File: config.mk
export PLATFORM = asap7
export DESIGN_NAME = if_fetch_unit
export DESIGN_NICKNAME = d
export VERILOG_FILES = /design/src/rtl/cpu_pkg.sv /design/src/rtl/fetch_fifo.sv /design/src/rtl/if_fetch_unit.sv
export SDC_FILE = /design/constraint.sdc
export NUM_CORES = 1
export LEC_CHECK = 0
export BUFFER_PORTS_ARGS = -buffer_cell BUFx3_ASAP7_75t_R
export CORE_UTILIZATION = 64
export CORNER = BC
export CTS_BUF_LIST = BUFx4_ASAP7_75t_R BUFx8_ASAP7_75t_R
export DETAILED_ROUTE_END_ITERATION = 8
export PLACE_DENSITY_LB_ADDON = 0.12
export SYNTH_ARGS = -nofsm -noshare
export SYNTH_HDL_FRONTEND = slang
export SYNTH_SLANG_ARGS = --single-unit
File: constraint.sdc
# times in ps, capacitances in fF
create_clock -name clk_i -period 550 [get_ports clk_i]
set_input_delay 55 -clock clk_i [delete_from_list [all_inputs] [get_ports clk_i]]
set_output_delay 55 -clock clk_i [all_outputs]
set_load 5 [all_outputs]
File: src/rtl/cpu_pkg.sv
// Shared fetch-stage types and constants: FSM state encoding, reset PC and instruction width.
package cpu_pkg;
    localparam int          INSTR_WIDTH      = 32;
    localparam logic [31:0] RESET_PC_DEFAULT = 32'h0000_0000;

    typedef enum logic [1:0] {
        IDLE    = 2'd0,
        REQ     = 2'd1,
        DISCARD = 2'd2
    } fetch_state_t;

    // Sequential fetch step; the 32-bit add wraps 32'hFFFF_FFFC to 0.
    function automatic logic [31:0] next_pc(input logic [31:0] pc);
        return pc + 32'd4;
    endfunction
endpackage

File: src/rtl/fetch_fifo.sv
// Prefetch buffer holding (pc, instr) pairs; flush wins over push and pop.
module fetch_fifo
    import cpu_pkg::*;
#(
    parameter int DEPTH = 2
) (
    input  logic                   clk_i,
    input  logic                   rst_i,
    input  logic                   push_i,
    input  logic                   pop_i,
    input  logic                   flush_i,
    input  logic [31:0]            push_pc_i,
    input  logic [INSTR_WIDTH-1:0] push_instr_i,
    output logic [31:0]            head_pc_o,
    output logic [INSTR_WIDTH-1:0] head_instr_o,
    output logic [2:0]             count_o,
    output logic                   empty_o
);
    localparam int         PTR_W   = $clog2(DEPTH);
    localparam logic [2:0] DEPTH_C = 3'(DEPTH);

    logic [31:0]            pc_mem_q    [DEPTH];
    logic [INSTR_WIDTH-1:0] instr_mem_q [DEPTH];
    logic [PTR_W-1:0]       rd_ptr_q, wr_ptr_q;
    logic [2:0]             count_q;
    logic                   do_push, do_pop;

    assign do_push = push_i && !flush_i && (count_q != DEPTH_C);
    assign do_pop  = pop_i && !flush_i && (count_q != 3'd0);

    always_ff @(posedge clk_i or posedge rst_i) begin
        if (rst_i) begin
            rd_ptr_q <= '0;
            wr_ptr_q <= '0;
            count_q  <= 3'd0;
        end else if (flush_i) begin
            rd_ptr_q <= '0;
            wr_ptr_q <= '0;
            count_q  <= 3'd0;
        end else begin
            if (do_push) wr_ptr_q <= wr_ptr_q + PTR_W'(1);
            if (do_pop)  rd_ptr_q <= rd_ptr_q + PTR_W'(1);
            count_q <= count_q + {2'b00, do_push} - {2'b00, do_pop};
        end
    end

    // Storage needs no reset: entries are only visible while count is non-zero.
    always_ff @(posedge clk_i) begin
        if (do_push) begin
            pc_mem_q[wr_ptr_q]    <= push_pc_i;
            instr_mem_q[wr_ptr_q] <= push_instr_i;
        end
    end

    assign head_pc_o    = pc_mem_q[rd_ptr_q];
    assign head_instr_o = instr_mem_q[rd_ptr_q];
    assign count_o      = count_q;
    assign empty_o      = (count_q == 3'd0);
endmodule

File: src/rtl/if_fetch_unit.sv
// Instruction fetch: one outstanding imem request, prefetch buffer, redirect/discard handling.
// Define IF_FETCH_BYPASS_EN to forward an acked word straight to the outputs when the buffer is empty.
module if_fetch_unit
    import cpu_pkg::*;
#(
    parameter logic [31:0] RESET_PC = RESET_PC_DEFAULT,
    parameter int          DEPTH    = 2
) (
    input  logic        clk_i,
    input  logic        rst_i,
    input  logic        start_i,
    output logic        imem_req_o,
    output logic [31:0] imem_addr_o,
    input  logic        imem_ack_i,
    input  logic [31:0] imem_rdata_i,
    input  logic        redirect_i,
    input  logic [31:0] redirect_pc_i,
    input  logic        stall_i,
    output logic        valid_o,
    output logic [31:0] instr_o,
    output logic [31:0] pc_o,
    output logic [1:0]  fsm_state_o
);
    localparam logic [2:0] DEPTH_C = 3'(DEPTH);

    fetch_state_t state_q, state_d;
    logic [31:0]  fetch_pc_q, fetch_pc_d;
    logic [31:0]  disc_addr_q, disc_addr_d;
    logic [31:0]  head_pc, head_instr;
    logic [2:0]   count, count_next;
    logic         fifo_empty, fill, bypass_hit, pop, pop_fifo, push;

    // A completion in REQ keeps its word unless a redirect arrives in the same cycle.
    assign fill = (state_q == REQ) && imem_ack_i && !redirect_i;
`ifdef IF_FETCH_BYPASS_EN
    assign bypass_hit = fill && fifo_empty;
`else
    assign bypass_hit = 1'b0;
`endif
    assign valid_o    = !fifo_empty || bypass_hit;
    assign pop        = valid_o && !stall_i && !redirect_i;
    assign pop_fifo   = pop && !bypass_hit;
    assign push       = fill && !(bypass_hit && pop);
    assign count_next = redirect_i ? 3'd0 : count + {2'b00, push} - {2'b00, pop_fifo};

    fetch_fifo #(.DEPTH(DEPTH)) u_fifo (
        .clk_i        (clk_i),
        .rst_i        (rst_i),
        .push_i       (push),
        .pop_i        (pop_fifo),
        .flush_i      (redirect_i),
        .push_pc_i    (fetch_pc_q),
        .push_instr_i (imem_rdata_i),
        .head_pc_o    (head_pc),
        .head_instr_o (head_instr),
        .count_o      (count),
        .empty_o      (fifo_empty)
    );

    always_ff @(posedge clk_i or posedge rst_i) begin
        if (rst_i) state_q <= IDLE;
        else       state_q <= state_d;
    end

    always_comb begin
        state_d = state_q;
        case (state_q)
            IDLE:    if (start_i && !redirect_i && count < DEPTH_C) state_d = REQ;
            REQ: begin
                if (imem_ack_i)      state_d = (start_i && count_next < DEPTH_C) ? REQ : IDLE;
                else if (redirect_i) state_d = DISCARD;
            end
            DISCARD: if (imem_ack_i) state_d = REQ;
            default: state_d = IDLE;
        endcase
    end

    always_comb begin
        imem_req_o  = (state_q != IDLE);
        imem_addr_o = (state_q == DISCARD) ? disc_addr_q : fetch_pc_q;
    end

    // The in-flight address is parked in disc_addr_q so fetch_pc can take the redirect target.
    always_comb begin
        fetch_pc_d  = fetch_pc_q;
        disc_addr_d = disc_addr_q;
        if (redirect_i)  fetch_pc_d = {redirect_pc_i[31:2], 2'b00};
        else if (fill)   fetch_pc_d = next_pc(fetch_pc_q);
        if (state_q == REQ && !imem_ack_i && redirect_i) disc_addr_d = fetch_pc_q;
    end

    always_ff @(posedge clk_i or posedge rst_i) begin
        if (rst_i) begin
            fetch_pc_q  <= RESET_PC;
            disc_addr_q <= RESET_PC;
        end else begin
            fetch_pc_q  <= fetch_pc_d;
            disc_addr_q <= disc_addr_d;
        end
    end

    assign instr_o     = bypass_hit ? imem_rdata_i : (fifo_empty ? 32'd0 : head_instr);
    assign pc_o        = bypass_hit ? fetch_pc_q   : (fifo_empty ? 32'd0 : head_pc);
    assign fsm_state_o = state_q;
endmodule

Yosys cells after proc, flatten, opt, wreduce, memory -nomap -nowiden
Memories as Yosys holds them, arrays and structs flattened.
Cells that the tools add are included.

word-level totals
  word-level logic and storage cells = 67
  bits in registers = 71
  bits of input ports = 70
  output and inout bits = 100
  bits in writable memories = 128
  memories kept = 2

memory list
  name                depth  width  rd ports  clocked after Yosys merged registers in  wr ports  RTL line          source
  u_fifo.instr_mem_q  2      32     1         0                                        1         fetch_fifo.sv:23  logic [INSTR_WIDTH-1:0] instr_mem_q [DEPTH];
  u_fifo.pc_mem_q     2      32     1         0                                        1         fetch_fifo.sv:22  logic [31:0] pc_mem_q [DEPTH];

cells by class
  add/sub/neg operators = 7
  reduce and logical (&&, ||, !) cells = 25
  magnitude comparators = 2
  muxes and demuxes = 19
  equal/unequal tests = 6

operator list
  operator                                                                  number
  32-bit two-way mux                                                        5
  32-bit by 3-bit adder with 32-bit output (second input constant)          1
  1-bit logical AND                                                         13
  2-bit two-way mux                                                         4
  2-bit nonzero test                                                        4
  1-bit two-way mux                                                         7
  3-bit by 1-bit adder with 3-bit output                                    2
  3-bit by 2-bit < comparator with 1-bit output (second input constant)     2
  3-bit two-way mux                                                         2
  2-bit one-hot mux with 3 select lines                                     1
  3-bit by 1-bit subtractor with 3-bit output                               2
  1-bit zero test                                                           4
  2-bit inequality test (second input constant)                             2
  3-bit zero test                                                           1
  3-bit by 2-bit inequality test with 1-bit output (second input constant)  1
  3-bit inequality test (second input constant)                             1
  3-bit AND reduction                                                       1
  3-bit nonzero test                                                        1
  1-bit adder (second input constant)                                       2
  2-bit by 1-bit == test with 1-bit output (second input constant)          1
  2-bit == test (second input constant)                                     1
  2-bit zero test                                                           1

Depth between registers and ports, before layout
  word-level depth = 11
  gate-level depth with buffers = 11
  mapped depth without buffers = 9

Modules after synthesis
From an unflattened synthesis, not the netlist that was laid out.

second synthesis, totals
  cells, all modules = 1144
  area total of the unflattened synthesis = 151.428 sq um

by module, submodules not included
  module         seq. area each (sq um)  area an instance (sq um)  times used  cells each
  fetch_fifo     39.220                  89.696                    1           669
  if_fetch_unit  23.503                  61.732                    1           475

Worst setup path after synthesis
Ideal clock, no wire load.

  path kind = register to register
  start point = reg u_fifo.count_q[1] (netlist: u_fifo.count_o[1])
  end point = reg state_q[0] (netlist: fsm_state_o[0])
  arrival time = 234.5 ps
  setup time = 14.7 ps
  path buffers = 2
  slack = 300.8 ps
  period minus slack after synthesis = 249.2 ps
  cell stages (with the launch flop) = 12
  data required time = 535.3 ps
  cells stage by stage = DFFASRHQNx1 > BUFx2 > NAND3x1 > BUFx2 > AND3x1 > AO21x1 > NAND2x1 > FAx1 > XNOR2x2 > XNOR2x2 > OA211x2 > OA22x2

between the ends
  cells in the longest elaborated chain, start to end = 11
  elaborated cells on any way between the ends = 16
  classes of those cells = add/sub: 2; order compare: 2; eq/ne: 1; mux: 4; reduce/logical: 7

RTL lines
  element                                                                                          RTL line             source
  start, declared                                                                                  fetch_fifo.sv:25     logic [2:0] count_q;
  start signal, assigned                                                                           fetch_fifo.sv:43     count_q <= count_q + {2'b00, do_push} - {2'b00, do_pop};
  parallel branches: the longest is 11 deep, another holds 3-bit by 1-bit adder with 3-bit output  -
  end signal, assigned                                                                             if_fetch_unit.sv:62  else state_q <= state_d;
  end, declared                                                                                    if_fetch_unit.sv:26  fetch_state_t state_q, state_d;

Several ways; the timed one is not identified.
A chain may end at the register's enable or synchronous reset.

Worst setup path after layout
  start point = reg state_q[0] (netlist: fsm_state_o[0])
  end point = out imem_addr_o[29]

between the ends
  cells in the longest elaborated chain, start to end = 2

RTL lines
  element             RTL line             source
  2-bit == test       if_fetch_unit.sv:80  imem_addr_o = (state_q == DISCARD) ? disc_addr_q : fetch_pc_q;
  32-bit two-way mux  if_fetch_unit.sv:80
  end, declared       if_fetch_unit.sv:13  output logic [31:0] imem_addr_o,

No other way between the ends.

==> run summary <==
Clock network
* **clock insertion delay at the later pin of the skew report** 61 ps
* **number of H-tree levels** 4
* **total clock sinks** 191
* **buffer cell driving the clock tree root** BUFx4_ASAP7_75t_R
* **clock-pin slew on the worst setup and hold paths** 17 ps
* **clock tree from TritonCTS** built
* **maximum clock insertion buffer count** 2
* **number of buffers created by CTS** 17
* **number of gates given a new drive strength after cts** 0

Placed design
* **routability congestion estimate** 0.537
* **post-detailed-placement cell area** 153 sq um
* **placed wire-length estimate after detailed placement** 1.76 mm
* **Port-buffer cells** 163

Yosys
* **share of the synthesized area in the top cell type** 26.0%
* **Post-Synthesis Cell Area** 139 sq um
* **number of flip-flops and latches in the synthesized netlist** 191
* **post-synthesis async set-or-reset flop share** 35.1%
* **Top FF cell, synth** DFFHQNx1_ASAP7_75t_R
* **largest cells by area after synthesis** DFFHQNx1_ASAP7_75t_R (26%), DFFASRHQNx1_ASAP7_75t_R (18%), AOI21x1_ASAP7_75t_R (7.5%)
* **total number of yosys warnings** 1
* **average footprint of a synthesized cell** 0.134 sq um
* **Yosys cell types** 32
* **cell count after synthesis** 1034
* **top-count cell post-synth** DFFHQNx1_ASAP7_75t_R
* **Seq/Total Area, Yosys** 44.3%
* **library cell with the largest summed area after synthesis** DFFHQNx1_ASAP7_75t_R
* **Post-synth top cells** DFFHQNx1_ASAP7_75t_R (124), AND2x2_ASAP7_75t_R (119), AO21x1_ASAP7_75t_R (98), NAND2x1_ASAP7_75t_R (98), BUFx2_ASAP7_75t_R (91)

Drt
* **highest signal layer in the routed design** M5
* **first-pass iteration count of the detailed router** 3
* **Avg WL per Cell** 2.00 um
* **number of nets still failing antenna checks after routing** 0
* **final wirelength** 2.64 mm
* **remaining design rule violation count** 0
* **routed wl M4** 286 um
* **via count of the routed design** 9466
* **Via density** 7.19
* **count of routing violations after the opening detailed-route iteration** 231
* **amount of wire on M3 after detailed routing** 1.28 mm
* **M2 wire length** 991 um

Global routing
* **remaining global-route overflow** 0
* **global-route wire length before repair** 4.25 mm
* **number of global-route vias before repair** 8828
* **overall fraction of global-route tracks in use** 11.5%
* **pin count of the biggest net entering global routing** 86

Critical path
* **startpoint of the worst register-to-register path** u_fifo.count_o[1]
* **Critical Path RT** 495 ps
* **Crit Path Class** register to output pin
* **Critical R2R Capture** fsm_state_o[0]
* **crit-path leading delay family** simple AND/OR/NAND/NOR gates
* **sequence of cells on the critical path** BUFx3 -> NAND2x1 -> AOI21x1 -> BUFx3
* **kind of start point of the critical path** register
* **depth of the worst register-to-register path** 9
* **Crit-path slowest cell** NAND2x1_ASAP7_75t_R
* **biggest fanout along the worst timing path** 38
* **data arrival time of the critical path** 325 ps
* **Slowest Stage Delay on Critical Path** 131 ps
* **CP endpoint kind** output pin
* **critical path's most frequent cell** BUFx3_ASAP7_75t_R
* **WP buf/inv** 2
* **worst reg-to-reg setup slack** 205 ps

Final layout
* **layout overhead on the synthesized area** 14.6%
* **Net count, final** 1267
* **layout cell share with drive strength beyond 1** 39.1%
* **Post-Layout Inst Area** 159 sq um
* **Filler Cells Inserted** 1158
* **antenna cell count** 0

Run
* **max_cap viols** 0

Timing
* **Max Clock Freq** 2630 MHz
* **max-slew violation count** 0
* **Worst-Margin Slew** 271 ps
* **final-layout setup total negative slack** 0 ps
* **Slew Limit Headroom** 15.3%
* **Setup-failing EPs final** 0
* **number of hold-slack violations in the final timing report** 0
* **Fin Clk Skew** 6.03 ps
* **Final min period** 380 ps
* **setup repair after global routing missed its margin** false
* **fin crit share** 69.2%

Floorplanning
* **starting density of the core** 64.9%
* **standard cell core area** 214 sq um
* **IO Count** 170
* **row cnt** 54
* **vertical extent of the die** 16.7 um
* **overall die area** 280 sq um
* **Die Width** 16.7 um

Power and ir drop
* **maximum ir drop on the vdd rail** 0.00651 V
* **ratio of total power to cell area** 17600 mW/mm^2
* **Pwr Total** 2.81 mW
* **static leakage power** 94.7 nW

Worst hold path
* **classification of the worst-slack hold path** primary input to register
* **count of cells along the worst hold path** 2
* **beginning of the worst hold path** redirect_pc_i[10]
* **end point of the worst hold path** fetch_pc_q[10]

Run status
* **outcome** complete, no violations

-- power by group --
part           switching [mW]  internal [mW]
combinational           0.705          0.639
sequential              0.164          0.909
clock                   0.215          0.174
-- state kept, by name, indices dropped and copies added, names as in the netlist --
signal              count
u_fifo.instr_mem_q     64
u_fifo.rd_ptr_q         1
fsm_state_o             2
disc_addr_q            30
u_fifo.pc_mem_q        60
u_fifo.wr_ptr_q         1
fetch_pc_q             30
u_fifo.count_o          3
-- through the flow --
| stage | utilization (%) | cells | setup slack [ps] | hold slack (ps) |
|---|---|---|---|---|
| global placement | 71.5 | 1283 | 219 | 36.2 |
| detailed placement | 71.5 | 1283 | 217 | 36.5 |
| finish | 74.4 | 1317 | 170 | 4.62 |
| floorplan | - | 1103 | 301 | 35.5 |
| global route | 74.4 | 1317 | 159 | 0.317 |
| CTS | 74.3 | 1315 | 172 | 2.09 |
-- per-layer routing --
| layer | GRT usage [%] | vias to the layer above |
|---|---|---|
| M1 | - | 3676 |
| M2 | 27.7 | 5091 |
| M3 | 22.7 | 595 |
| M4 | 3.20 | 104 |
| M5 | 2.78 | 0 |
| M6 | 0 | 0 |
| M7 | 0 | - |
-- cell type report --
class | count | area (sq um) | share of cell area, %
timing repair buffer | 174 | 15.4 | 9.64
clock buffer | 19 | 3.25 | 2.04
inverter | 74 | 3.25 | 2.04
multi-input combinational | 667 | 66.8 | 41.9
sequential | 191 | 61.6 | 38.6
tie | 71 | 3.11 | 1.95
clock inverter | 13 | 2.89 | 1.81
tap | 108 | 3.15 | 1.98
-- layout by cell type (no fill, tap or decap), types with 2 or more instances in the layout --
cell type	instances
CKINVDCx5p33_ASAP7_75t_R	4
NOR2x1_ASAP7_75t_R	35
OA211x2_ASAP7_75t_R	66
OR4x2_ASAP7_75t_R	9
TIELOx1_ASAP7_75t_R	4
DFFHQNx1_ASAP7_75t_R	124
AO21x1_ASAP7_75t_R	98
OR4x1_ASAP7_75t_R	5
AND3x2_ASAP7_75t_R	2
AO21x2_ASAP7_75t_R	2
BUFx2_ASAP7_75t_R	2
XNOR2x2_ASAP7_75t_R	5
BUFx3_ASAP7_75t_R	169
AOI21x1_ASAP7_75t_R	90
AND2x2_ASAP7_75t_R	119
OAI21x1_ASAP7_75t_R	7
TIEHIx1_ASAP7_75t_R	67
BUFx8_ASAP7_75t_R	18
XOR2x2_ASAP7_75t_R	22
CKINVDCx6p67_ASAP7_75t_R	2
OA21x2_ASAP7_75t_R	33
AND3x1_ASAP7_75t_R	36
AND4x1_ASAP7_75t_R	3
INVx1_ASAP7_75t_R	73
OR5x1_ASAP7_75t_R	9
INVx5_ASAP7_75t_R	3
BUFx6f_ASAP7_75t_R	3
OR3x1_ASAP7_75t_R	15
DFFASRHQNx1_ASAP7_75t_R	67
OR2x2_ASAP7_75t_R	6
NAND2x1_ASAP7_75t_R	98
-- worst max-delay path by stage --
stage / depth (start not counted) / end / start
finish: 4 / imem_addr_o[29] / fsm_state_o[0]
global route: 4 / imem_addr_o[28] / fsm_state_o[0]
CTS: 4 / imem_addr_o[29] / fsm_state_o[0]
detailed placement: 9 / fsm_state_o[0] / u_fifo.count_o[1]
global placement: 9 / fsm_state_o[0] / u_fifo.count_o[1]
floorplan: 11 / fsm_state_o[0] / u_fifo.count_o[1]
-- cell families after synthesis --
| logic type | count (synthesis) | share of synthesized area (%) |
|---|---|---|
| other cells | 2 | 0.0629 |
| flops | 191 | 44.3 |
| simple gates | 339 | 21.9 |
| xor+xnor | 27 | 3.11 |
| fa+ha+maj | 1 | 0.147 |
| buf+inv | 174 | 7.66 |
| compound gates | 300 | 22.9 |
-- what timing repair did --
action / 4_1_cts / 5_1_grt
setup buffers: 0 / 0
hold buffers: 0 / 2
hold endpoints to repair: 0 / 2
Note: power is estimated with default switching activity, not from simulation.
